**config.mk**
```make
export PLATFORM = ihp-sg13g2
export DESIGN_NAME = ins_line_fill
export DESIGN_NICKNAME = d
export VERILOG_FILES = /design/src/rtl/ins_fill_pkg.sv /design/src/rtl/fill_timeout_ctr.sv /design/src/rtl/ins_line_fill.sv
export SDC_FILE = /design/constraint.sdc
export NUM_CORES = 1
export LEC_CHECK = 0
export BUFFER_PORTS_ARGS = -buffer_cell sg13g2_buf_2
export CAP_MARGIN = 10
export CORE_ASPECT_RATIO = 0.5
export CORE_MARGIN = 35
export CORE_UTILIZATION = 40
export CTS_BUF_LIST = sg13g2_buf_2 sg13g2_buf_4 sg13g2_buf_8
export DETAILED_ROUTE_END_ITERATION = 12
export GPL_TIMING_DRIVEN = 0
export PLACE_DENSITY = 0.75
export SLEW_MARGIN = 5
export SYNTH_ARGS = -nofsm -noshare
export SYNTH_HDL_FRONTEND = slang
export SYNTH_SLANG_ARGS = --single-unit
```
**constraint.sdc**
```tcl
create_clock -name clk -period 3.15 [get_ports clk]
set_input_delay 0.4725 -clock clk [delete_from_list [all_inputs] [get_ports clk]]
set_output_delay 0.4725 -clock clk [all_outputs]
set_load 0.03 [all_outputs]
```
**src/rtl/ins_fill_pkg.sv**
```systemverilog
// -----------------------------------------------------------------------------
// ins_fill_pkg
// Shared definitions for the instruction-cache line-fill engine:
//   - fill_state_e : fill controller states (IDLE, REQ, DONE)
//   - LINE_WORDS   : 32-bit words per cache line
//   - WORD_IDX_W   : width of the word index inside a line
//   - TIMER_W      : width of the per-word ack timeout counter
//   - word_addr()  : builds a word-aligned byte address from line + index
// -----------------------------------------------------------------------------
package ins_fill_pkg;

  localparam int LINE_WORDS  = 4;
  localparam int WORD_IDX_W  = 2;
  localparam int TIMER_W     = 8;
  localparam int WORD_W      = 32;
  localparam int LINE_W      = WORD_W * LINE_WORDS;
  // Byte address bits above the word index and byte offset.
  localparam int LINE_ADDR_W = 32 - WORD_IDX_W - 2;
  // Word counter needs one extra bit so it can reach LINE_WORDS.
  localparam int COUNT_W     = WORD_IDX_W + 1;

  typedef enum logic [1:0] {
    IDLE = 2'd0,
    REQ  = 2'd1,
    DONE = 2'd2
  } fill_state_e;

  function automatic logic [31:0] word_addr(input logic [LINE_ADDR_W-1:0] line,
                                            input logic [WORD_IDX_W-1:0]  idx);
    return {line, idx, 2'b00};
  endfunction

endpackage : ins_fill_pkg

```
**src/rtl/fill_timeout_ctr.sv**
```systemverilog
// -----------------------------------------------------------------------------
// fill_timeout_ctr
// Per-word ack timer for the line-fill engine. Counts cycles in which a word
// request is outstanding without an acknowledge.
//
// Parameters:
//   TIMEOUT_CYC : number of waiting cycles that constitutes a timeout (1..255)
// Ports:
//   clk    in  : clock, rising edge
//   rstn   in  : asynchronous active-low reset
//   clear  in  : synchronous clear (takes priority over enable)
//   enable in  : count this cycle (request outstanding, no ack)
//   expire out : this waiting cycle is the TIMEOUT_CYC-th one in a row
// -----------------------------------------------------------------------------
module fill_timeout_ctr
  import ins_fill_pkg::*;
#(
  parameter int TIMEOUT_CYC = 255
) (
  input  logic clk,
  input  logic rstn,
  input  logic clear,
  input  logic enable,
  output logic expire
);

  localparam logic [TIMER_W-1:0] LAST_CNT = TIMER_W'(TIMEOUT_CYC - 1);

  logic [TIMER_W-1:0] count;

  // NOTE: sequential state is written with non-blocking assignments so every
  // flop samples the pre-edge values, independent of block ordering.
  always_ff @(posedge clk or negedge rstn) begin
    if (!rstn) begin
      count <= '0;
    end else if (clear) begin
      count <= '0;
    end else if (enable) begin
      count <= count + 1'b1;
    end
  end

  // The counter holds the number of already-elapsed waiting cycles, so the
  // cycle in which it equals TIMEOUT_CYC-1 is the last one allowed. The owner
  // leaves the waiting state on expire, so the counter never wraps.
  assign expire = enable && !clear && (count == LAST_CNT);

endmodule : fill_timeout_ctr

```
**src/rtl/ins_line_fill.sv**
```systemverilog
// -----------------------------------------------------------------------------
// ins_line_fill
// Instruction-cache line-fill engine. On a fetch miss it reads the four words
// of the missed line from main memory, one request at a time, assembles them
// into a 128-bit line and pulses ovalid when the line is complete.
//
// Build option:
//   INS_LINE_FILL_CRITICAL_WORD_FIRST_EN
//     defined   : fetch starts at the missed word (ireq_addr[3:2]) and wraps
//     undefined : fetch always runs word 0,1,2,3
//   Either way each word lands in its own address slot of oline.
//
// Parameters:
//   TIMEOUT_CYC : max cycles waiting for imem_ack per word (1..255)
// Ports:
//   clk        in   1   clock, rising edge
//   rstn       in   1   asynchronous active-low reset
//   ireq       in   1   fetch miss: fill the line containing ireq_addr
//   ireq_addr  in   32  byte address of the missed instruction
//   iflush     in   1   abort an in-progress fill (taken branch)
//   omem_rd    out  1   word read request to main memory
//   omem_addr  out  32  word-aligned read address
//   imem_rdata in   32  read data, valid with imem_ack
//   imem_ack   in   1   read completes this cycle
//   oline      out  128 assembled line, word i at [32i+31:32i]
//   ovalid     out  1   one-cycle pulse: oline complete
//   obusy      out  1   fill in progress
//   oerr       out  1   one-cycle pulse: fill aborted by timeout
// -----------------------------------------------------------------------------
module ins_line_fill
  import ins_fill_pkg::*;
#(
  parameter int TIMEOUT_CYC = 255
) (
  input  logic              clk,
  input  logic              rstn,
  input  logic              ireq,
  input  logic [31:0]       ireq_addr,
  input  logic              iflush,
  output logic              omem_rd,
  output logic [31:0]       omem_addr,
  input  logic [31:0]       imem_rdata,
  input  logic              imem_ack,
  output logic [LINE_W-1:0] oline,
  output logic              ovalid,
  output logic              obusy,
  output logic              oerr
);

  fill_state_e              state;
  fill_state_e              state_nxt;
  logic [LINE_ADDR_W-1:0]   line;
  logic [WORD_IDX_W-1:0]    idx;
  logic [WORD_IDX_W-1:0]    start_idx;
  logic [COUNT_W-1:0]       count;
  logic [LINE_W-1:0]        line_data;
  logic                     err_pulse;
  logic                     accept;
  logic                     last_word;
  logic                     timer_clear;
  logic                     timer_enable;
  logic                     timer_expire;

  // ---------------------------------------------------------------------------
  // First word of the fill. The byte offset never matters; the word offset
  // only matters when fetching critical word first.
  // ---------------------------------------------------------------------------
`ifdef INS_LINE_FILL_CRITICAL_WORD_FIRST_EN
  logic unused_addr_bits;
  assign unused_addr_bits = ^ireq_addr[1:0];
  assign start_idx        = ireq_addr[3:2];
`else
  logic unused_addr_bits;
  assign unused_addr_bits = ^ireq_addr[3:0];
  assign start_idx        = '0;
`endif

  // A miss is accepted only from IDLE; a simultaneous flush wins.
  assign accept    = (state == IDLE) && ireq && !iflush;
  assign last_word = (count == COUNT_W'(LINE_WORDS - 1));

  // ---------------------------------------------------------------------------
  // Per-word timeout: counts REQ cycles without ack, restarts on every ack and
  // whenever the engine is not requesting.
  // ---------------------------------------------------------------------------
  assign timer_clear  = (state != REQ) || imem_ack;
  assign timer_enable = (state == REQ) && !imem_ack;

  fill_timeout_ctr #(
    .TIMEOUT_CYC (TIMEOUT_CYC)
  ) u_timeout (
    .clk    (clk),
    .rstn   (rstn),
    .clear  (timer_clear),
    .enable (timer_enable),
    .expire (timer_expire)
  );

  // ---------------------------------------------------------------------------
  // FSM state register
  // ---------------------------------------------------------------------------
  always_ff @(posedge clk or negedge rstn) begin
    if (!rstn) begin
      state <= IDLE;
    end else begin
      state <= state_nxt;
    end
  end

  // ---------------------------------------------------------------------------
  // FSM next-state logic
  // ---------------------------------------------------------------------------
  // NOTE: the default assignment at the top of a combinational block keeps
  // every path assigned, so no latch is inferred.
  always_comb begin
    state_nxt = state;
    unique case (state)
      IDLE: begin
        if (accept) begin
          state_nxt = REQ;
        end
      end
      REQ: begin
        // Flush aborts immediately and discards a same-cycle ack.
        if (iflush) begin
          state_nxt = IDLE;
        end else if (imem_ack && last_word) begin
          state_nxt = DONE;
        end else if (timer_expire) begin
          state_nxt = IDLE;
        end
      end
      DONE: begin
        // The completed line is reported regardless of a late flush.
        state_nxt = IDLE;
      end
      default: begin
        state_nxt = IDLE;
      end
    endcase
  end

  // ---------------------------------------------------------------------------
  // Fill datapath: request address, word bookkeeping and the line buffer.
  // ---------------------------------------------------------------------------
  // NOTE: the line buffer is a plain register bank, not a RAM, and must read
  // as zero straight out of reset, so it is reset along with the control state.
  always_ff @(posedge clk or negedge rstn) begin
    if (!rstn) begin
      line      <= '0;
      idx       <= '0;
      count     <= '0;
      line_data <= '0;
      err_pulse <= 1'b0;
    end else begin
      err_pulse <= 1'b0;
      unique case (state)
        IDLE: begin
          if (accept) begin
            line  <= ireq_addr[31:4];
            idx   <= start_idx;
            count <= '0;
          end
        end
        REQ: begin
          if (!iflush) begin
            if (imem_ack) begin
              // Words go to their address slot; slots not yet refilled keep
              // whatever the previous fill left there.
              for (int w = 0; w < LINE_WORDS; w++) begin
                if (idx == WORD_IDX_W'(w)) begin
                  line_data[WORD_W*w +: WORD_W] <= imem_rdata;
                end
              end
              idx   <= idx + 1'b1;
              count <= count + 1'b1;
            end else if (timer_expire) begin
              err_pulse <= 1'b1;
            end
          end
        end
        default: begin
        end
      endcase
    end
  end

  // ---------------------------------------------------------------------------
  // Outputs. The address is forced to zero outside REQ so idle reads as zero.
  // ---------------------------------------------------------------------------
  assign omem_rd   = (state == REQ);
  assign omem_addr = omem_rd ? word_addr(line, idx) : 32'd0;
  assign oline     = line_data;
  assign ovalid    = (state == DONE);
  assign obusy     = (state != IDLE);
  assign oerr      = err_pulse;

endmodule : ins_line_fill

```
==> results of run 1 <==
-- per-layer routing --
metal   vias up  track usage [%]  wire, microns
Metal2     2304             18.8          20300
Metal1     2382                -              -
Metal3       57             8.52          11100
Metal4        0                0            518
Metal5        -                0              0
-- worst min-delay path by stage --
stage,cells after the start,to,from,slack [ns]
finish,2,count[2],count[2],0.31
global route,1,oline[18],oline[18],0.32
CTS,2,count[2],count[2],0.31
detailed placement,2,count[2],count[2],0.30
global placement,2,count[2],count[2],0.28
floorplan,2,count[2],count[2],0.27
-- critical path, stage by stage (launching register included) --
cell and delay (ns):
dfrbpq_1 0.18, nand2b_2 0.18, inv_4 0.07, nand3b_1 0.09, buf_4 0.09, buf_1 0.14
nor3_2 0.12, buf_2 0.13, buf_1 0.27, buf_8 0.16, buf_1 0.25, mux2_1 0.23
-- per-stage QoR --
| stage | hold slack, ns | instance area, sq um | util (%) | total power, W | instances |
|---|---|---|---|---|---|
| global route | 0.324 | 16100 | 53.3 | 0.00753 | 792 |
| CTS | 0.308 | 16100 | 53.3 | 0.00734 | 792 |
| global placement | 0.283 | 14500 | 48.1 | 0.00550 | 681 |
| floorplan | 0.273 | 12500 | - | 0.00481 | 455 |
| finish | 0.306 | 16100 | 53.3 | 0.00728 | 792 |
| detailed placement | 0.296 | 14900 | 49.3 | 0.00554 | 731 |
-- registers in the layout (all words and copies together) (netlist names) --
| name | flops |
|---|---|
| line | 28 |
| oerr | 1 |
| count | 3 |
| state | 2 |
| idx | 2 |
| oline | 128 |
| u_timeout.count | 8 |
-- cells in the final DEF (no fill, tap or decap), types with 3 or more instances in the layout --
cell type and instances:
inv_1 18, nand3_1 5, and2_1 31, nor3_2 3
buf_1 64, dfrbpq_1 172, or2_1 3, nand4_1 3
o21ai_1 5, mux2_1 156, xor2_1 3, nand2_1 9
buf_2 234, xnor2_1 4, buf_8 53, nor2_1 13
-- where the power goes --
group	switching [W]	internal, W
clock	0.000638	0.00115
sequential	0.000192	0.00376
combinational	0.000928	0.000613
total	0.00176	0.00552
-- logic make-up (layout without fill, tap and decap cells) --
group / after synthesis / after routing / share of synthesized area, %
other: 1 / 2 / 0.0582
and+or+nand+nor: 77 / 77 / 5.63
AOI/OAI and AO/OA: 7 / 7 / 0.567
muxes: 156 / 156 / 22.7
buffers and inverters: 34 / 371 / 2.62
DFF: 172 / 172 / 67.6
xor gates and xnor gates: 7 / 7 / 0.815
-- final cells by class --
class / count / share of cell area (%)
sequential: 172 / 52.3
buffer: 27 / 1.76
timing repair buffer: 276 / 15.0
clock inverter: 12 / 0.406
inverter: 7 / 0.270
tie: 2 / 0.0901
clock buffer: 49 / 7.18
multi-input combinational: 247 / 23.0
==> results.toml, run 1 <==
[synthesis]
ys_seq_area_share_pct = 67.6
ys_ff_latch = 172
syn_inst = 454
synth_top_cell_area_share_pct = 67.6
avgSynthCellArea_sq_um = 27.5
ys_types = 27
yosysWarnings = 1
synth.top_cells.by_area = "dfrbpq_1, mux2_1, and2_1, buf_1, buf_8"
synthTopCellsByCount = "dfrbpq_1, mux2_1, and2_1, buf_1, nor2_1"
yosysMostFrequentCell = "dfrbpq_1"
synth_ff_type = "dfrbpq_1"
synth_top_area_cell = "dfrbpq_1"
netlist_area_sq_mm = 0.0125

[global_route]
antenna_found_initial = 0
grt_overflow = 0
grt_use_total_pct = 6.57
grt_pass1_vias = 5172
grt_pass1_wl_microns = 45400
grt_max_degree = 17

[cells_and_area]
register_area_sq_mm = 0.00843
multi_input_area_sq_mm = 0.00371
post_route_cells_drive_above_1_share_pct = 37.0
diodes = 0
nets = 851
fill_cells = 1593
areaGrowthSynthToFinish_pct = 29.2

[sta]
fin_crit_sh_pct = 64.5
setup_ws_ns = 1.12
finalHoldViolCount = 0
rsz0062_at_grt = "false"
slew_headroom_pct = 86.4
drv_fanout = 1
setup_violations = 0
finalSetupTns_ns = 0
fmax_ghz = 0.492
final.setup_skew_ns = 0.00453
worstMarginPinSlew_ns = 0.342
min_period_ns = 2.03
slew_viol_final = 0

[power]
ir_drop_mv = 5.12
power.density_mw_per_mm2 = 452
p_leak_nw = 1000

[cts]
htree_num_levels = 5
cts_resized = 0
cts_root_buf = "buf_8"
cts_buffers = 49
cts_tree = "built"
cts-hold-fix-buffers = 0
cts_max_path_buffers = 3
clk_latency_ns = 0.29
cts_sinks = 172
postCtsSetupBuffers = 0
clk_pin_slew_ns = 0.03

[routing]
vias_per_cell = 5.99
vias = 4743
final_antenna_net_count = 0
drt_iter0_markers = 225
dr.pass1.iters = 4
drcViolationCount = 0
wl_microns = 31900
drt-wirelength-per-cell_microns = 40.3

[outcome]
failed_checks = "max-fanout violations"
outcome = "finished with violations"

[die]
initial_core_util_pct = 41.3
die_w_microns = 320
fp.coreArea_sq_mm = 0.0302
nWellTaps = 0
die_h_microns = 195
rows = 32
io_pins = 233
dieArea_sq_mm = 0.0623

[placement]
place_worst_setup_slack_ns = 0.906
hpwl_microns = 26100
gp_routability_congestion = 0.534
numPortBuffers = 226

[critical_path]
worstSetupPathType = "register to register"
cp_max_fo = 8
crit_arrival_ns = 2.20
r2r_slack_ns = 1.12
cp-end-kind = "register"
cp-startpoint = "state[1]"
regToRegStartpoint = "state[1]"
startpoint_type = "register"
reg2reg_to = "oline[55]"
reg2reg_depth = 11
crit_required_ns = 3.32
crit_path_end = "oline[55]"

[run]
maxCapViolations = 0

[min_path]
hold_class = "register to register"
No activity file was read; power rests on OpenSTA's default activity.
==> run 2, diff against run 1 <==
clock period = 1.9 ns   (was 3.15 ns; I/O delays follow)
==> run 2 against run 1 <==
The flow still finishes with violations (max-fanout violations). Utilization rose by 0.13 points. Die area stayed put. Total power up 66%. Clock skew hardly changed. Global-route usage is essentially flat. Setup slack worse by 0.96 ns. Count of clock-buffer cells in the layout is the same. Design area is 0.25% higher. Non-clock buffer count rose by 2. Combinational power rose by 66%. Via count is 0.67% higher. Highest routed layer is now Metal5.
==> results.toml, run 2 (synthesized netlist as in run 1, its figures left out) <==
[critical_path]
reg2reg_to = "oline[55]"
regToRegStartpoint = "state[1]"
r2r_slack_ns = 0.16
startpoint_type = "register"
reg2reg_depth = 11
worst_path_largest_cell_delay_ns = 0.20
slowest_stage = "mux2_1"
cp-end-kind = "register"
crit_arrival_ns = 1.92
cp_max_fo = 8
worstSetupPathType = "register to register"
path_cells = "nand2b_2 -> inv_4 -> nand3b_1 -> buf_4 -> buf_1 -> nor3_2 -> buf_2 -> buf_4 -> buf_8 -> buf_2 -> mux2_1"
crit_required_ns = 2.07

[sta]
worstMarginPinSlew_ns = 0.291
rsz0062_at_grt = "false"
drv_fanout = 1
slew_headroom_pct = 88.4
slew_viol_final = 0
setup_ws_ns = 0.158
holdWs_ns = 0.180
fmax_ghz = 0.574
setup_violations = 0
min_period_ns = 1.74
finalHoldViolCount = 0
fin_crit_sh_pct = 91.7
final.setup_skew_ns = 0.00454

[die]
nWellTaps = 0
die_h_microns = 195
dieArea_sq_mm = 0.0623
initial_core_util_pct = 41.3
die_w_microns = 320
rows = 32
fp.coreArea_sq_mm = 0.0302
io_pins = 233

[routing]
wl_microns = 31900
vias_per_cell = 6.01
final_antenna_net_count = 0
vias = 4775
drt-wirelength-per-cell_microns = 40.2
dr.pass1.iters = 4
drt_iter0_markers = 271
drcViolationCount = 0

[placement]
placed_cell_area_sq_mm = 0.0149
numPortBuffers = 226
dpl.cell_count = 731
hpwl_microns = 26100
gp_routability_congestion = 0.534
place_worst_setup_slack_ns = -0.167

[cells_and_area]
areaGrowthSynthToFinish_pct = 29.5
diodes = 0
register_area_sq_mm = 0.00843
post_route_cells_drive_above_1_share_pct = 37.3
largest_reg_flops = 128
fill_cells = 1588
design_area_sq_mm = 0.0161
nets = 853
final-instance-count-excl-fill = 794
final_common_cell = "buf_2"
mostFrequentLayoutCells = "buf_2, dfrbpq_1, mux2_1, buf_1, buf_8"
multi_input_area_sq_mm = 0.00371

[power]
power.density_mw_per_mm2 = 748
ir_drop_mv = 8.53
p_leak_nw = 1000

[run]
maxCapViolations = 0

[cts]
cts-hold-fix-buffers = 0
cts_root_buf = "buf_8"
cts_buffers = 49
htree_num_levels = 5
clk_latency_ns = 0.30
cts_tree = "built"
clk_pin_slew_ns = 0.03
cts_max_path_buffers = 3
cts_sinks = 172

[global_route]
grt_overflow = 0
grt_pass1_vias = 5171
antenna_found_initial = 0
grt_use_total_pct = 6.56
grt_max_degree = 17
grt_pass1_wl_microns = 45300

[min_path]
min_to = "line[22]"
whs_path_depth = 2
hold_class = "primary input to register"
worstHoldStart = "ireq_addr[26]"

[outcome]
failed_checks = "max-fanout violations"
outcome = "finished with violations"
## run 2: cell count changes in the layout (fill, tap and decap cells not counted), sizes merged
cell | previous run | this run
buf | 352 | 354
## run 2: cell type report
class                           instances  area share [%]
Inverter                                7           0.270
Multi-Input combinational cell        247            22.9
Buffer                                 27            1.75
Tie cell                                2          0.0899
Clock inverter                         12           0.405
Clock buffer                           49            7.16
Timing Repair Buffer                  278            15.2
Sequential cell                       172            52.2
## run 2: critical path, delay by kind of cell (launching register included)
kind	cells	cell delay, ns
buffers and inverters	7	0.86
and+or+nand+nor	3	0.39
muxes	1	0.20
DFF	1	0.18
## run 2: metal layers
layer | vias to the layer above | wire, microns | GRT usage, %
Metal2 | 2314 | 20400 | 18.8
Metal3 | 68 | 11100 | 8.52
Metal4 | 7 | 358 | 0
Metal5 | - | 48 | 0
Metal1 | 2386 | - | -
## run 2: metrics by stage
stage	TNS (ns)	total power [W]	utilization, %
after floorplan	0	0.00798	-
after global placement	-107.71	0.00912	48.1
after detailed placement	-1.26	0.00919	49.3
after CTS	0	0.0122	53.4
after global routing	0	0.0125	53.5
final	0	0.0121	53.5
## run 2: how the worst max path moves through the flow
| stage | from | to | depth (start not counted) | slack [ns] |
|---|---|---|---|---|
| after global placement | rstn | oline[70] | 1 | -0.67 |
| after floorplan | state[1] | oline[10] | 7 | 0.71 |
| after detailed placement | state[1] | oline[55] | 11 | -0.17 |
| after CTS | state[1] | oline[7] | 9 | 0.01 |
| after global routing | state[1] | oline[55] | 11 | 0.02 |
| final | state[1] | oline[55] | 11 | 0.16 |
## run 2: repair_timing
item | CTS | global route
pin swaps | 0 | 1
setup buffers | 0 | 2
gates resized for setup | 2 | 1
setup endpoints to repair | 8 | 32
## run 2: power breakdown
group	switching, W	internal, W	total [W]
Clock	0.00106	0.00191	0.00297
Sequential	0.000318	0.00623	0.00655
Combinational	0.00154	0.00102	0.00256
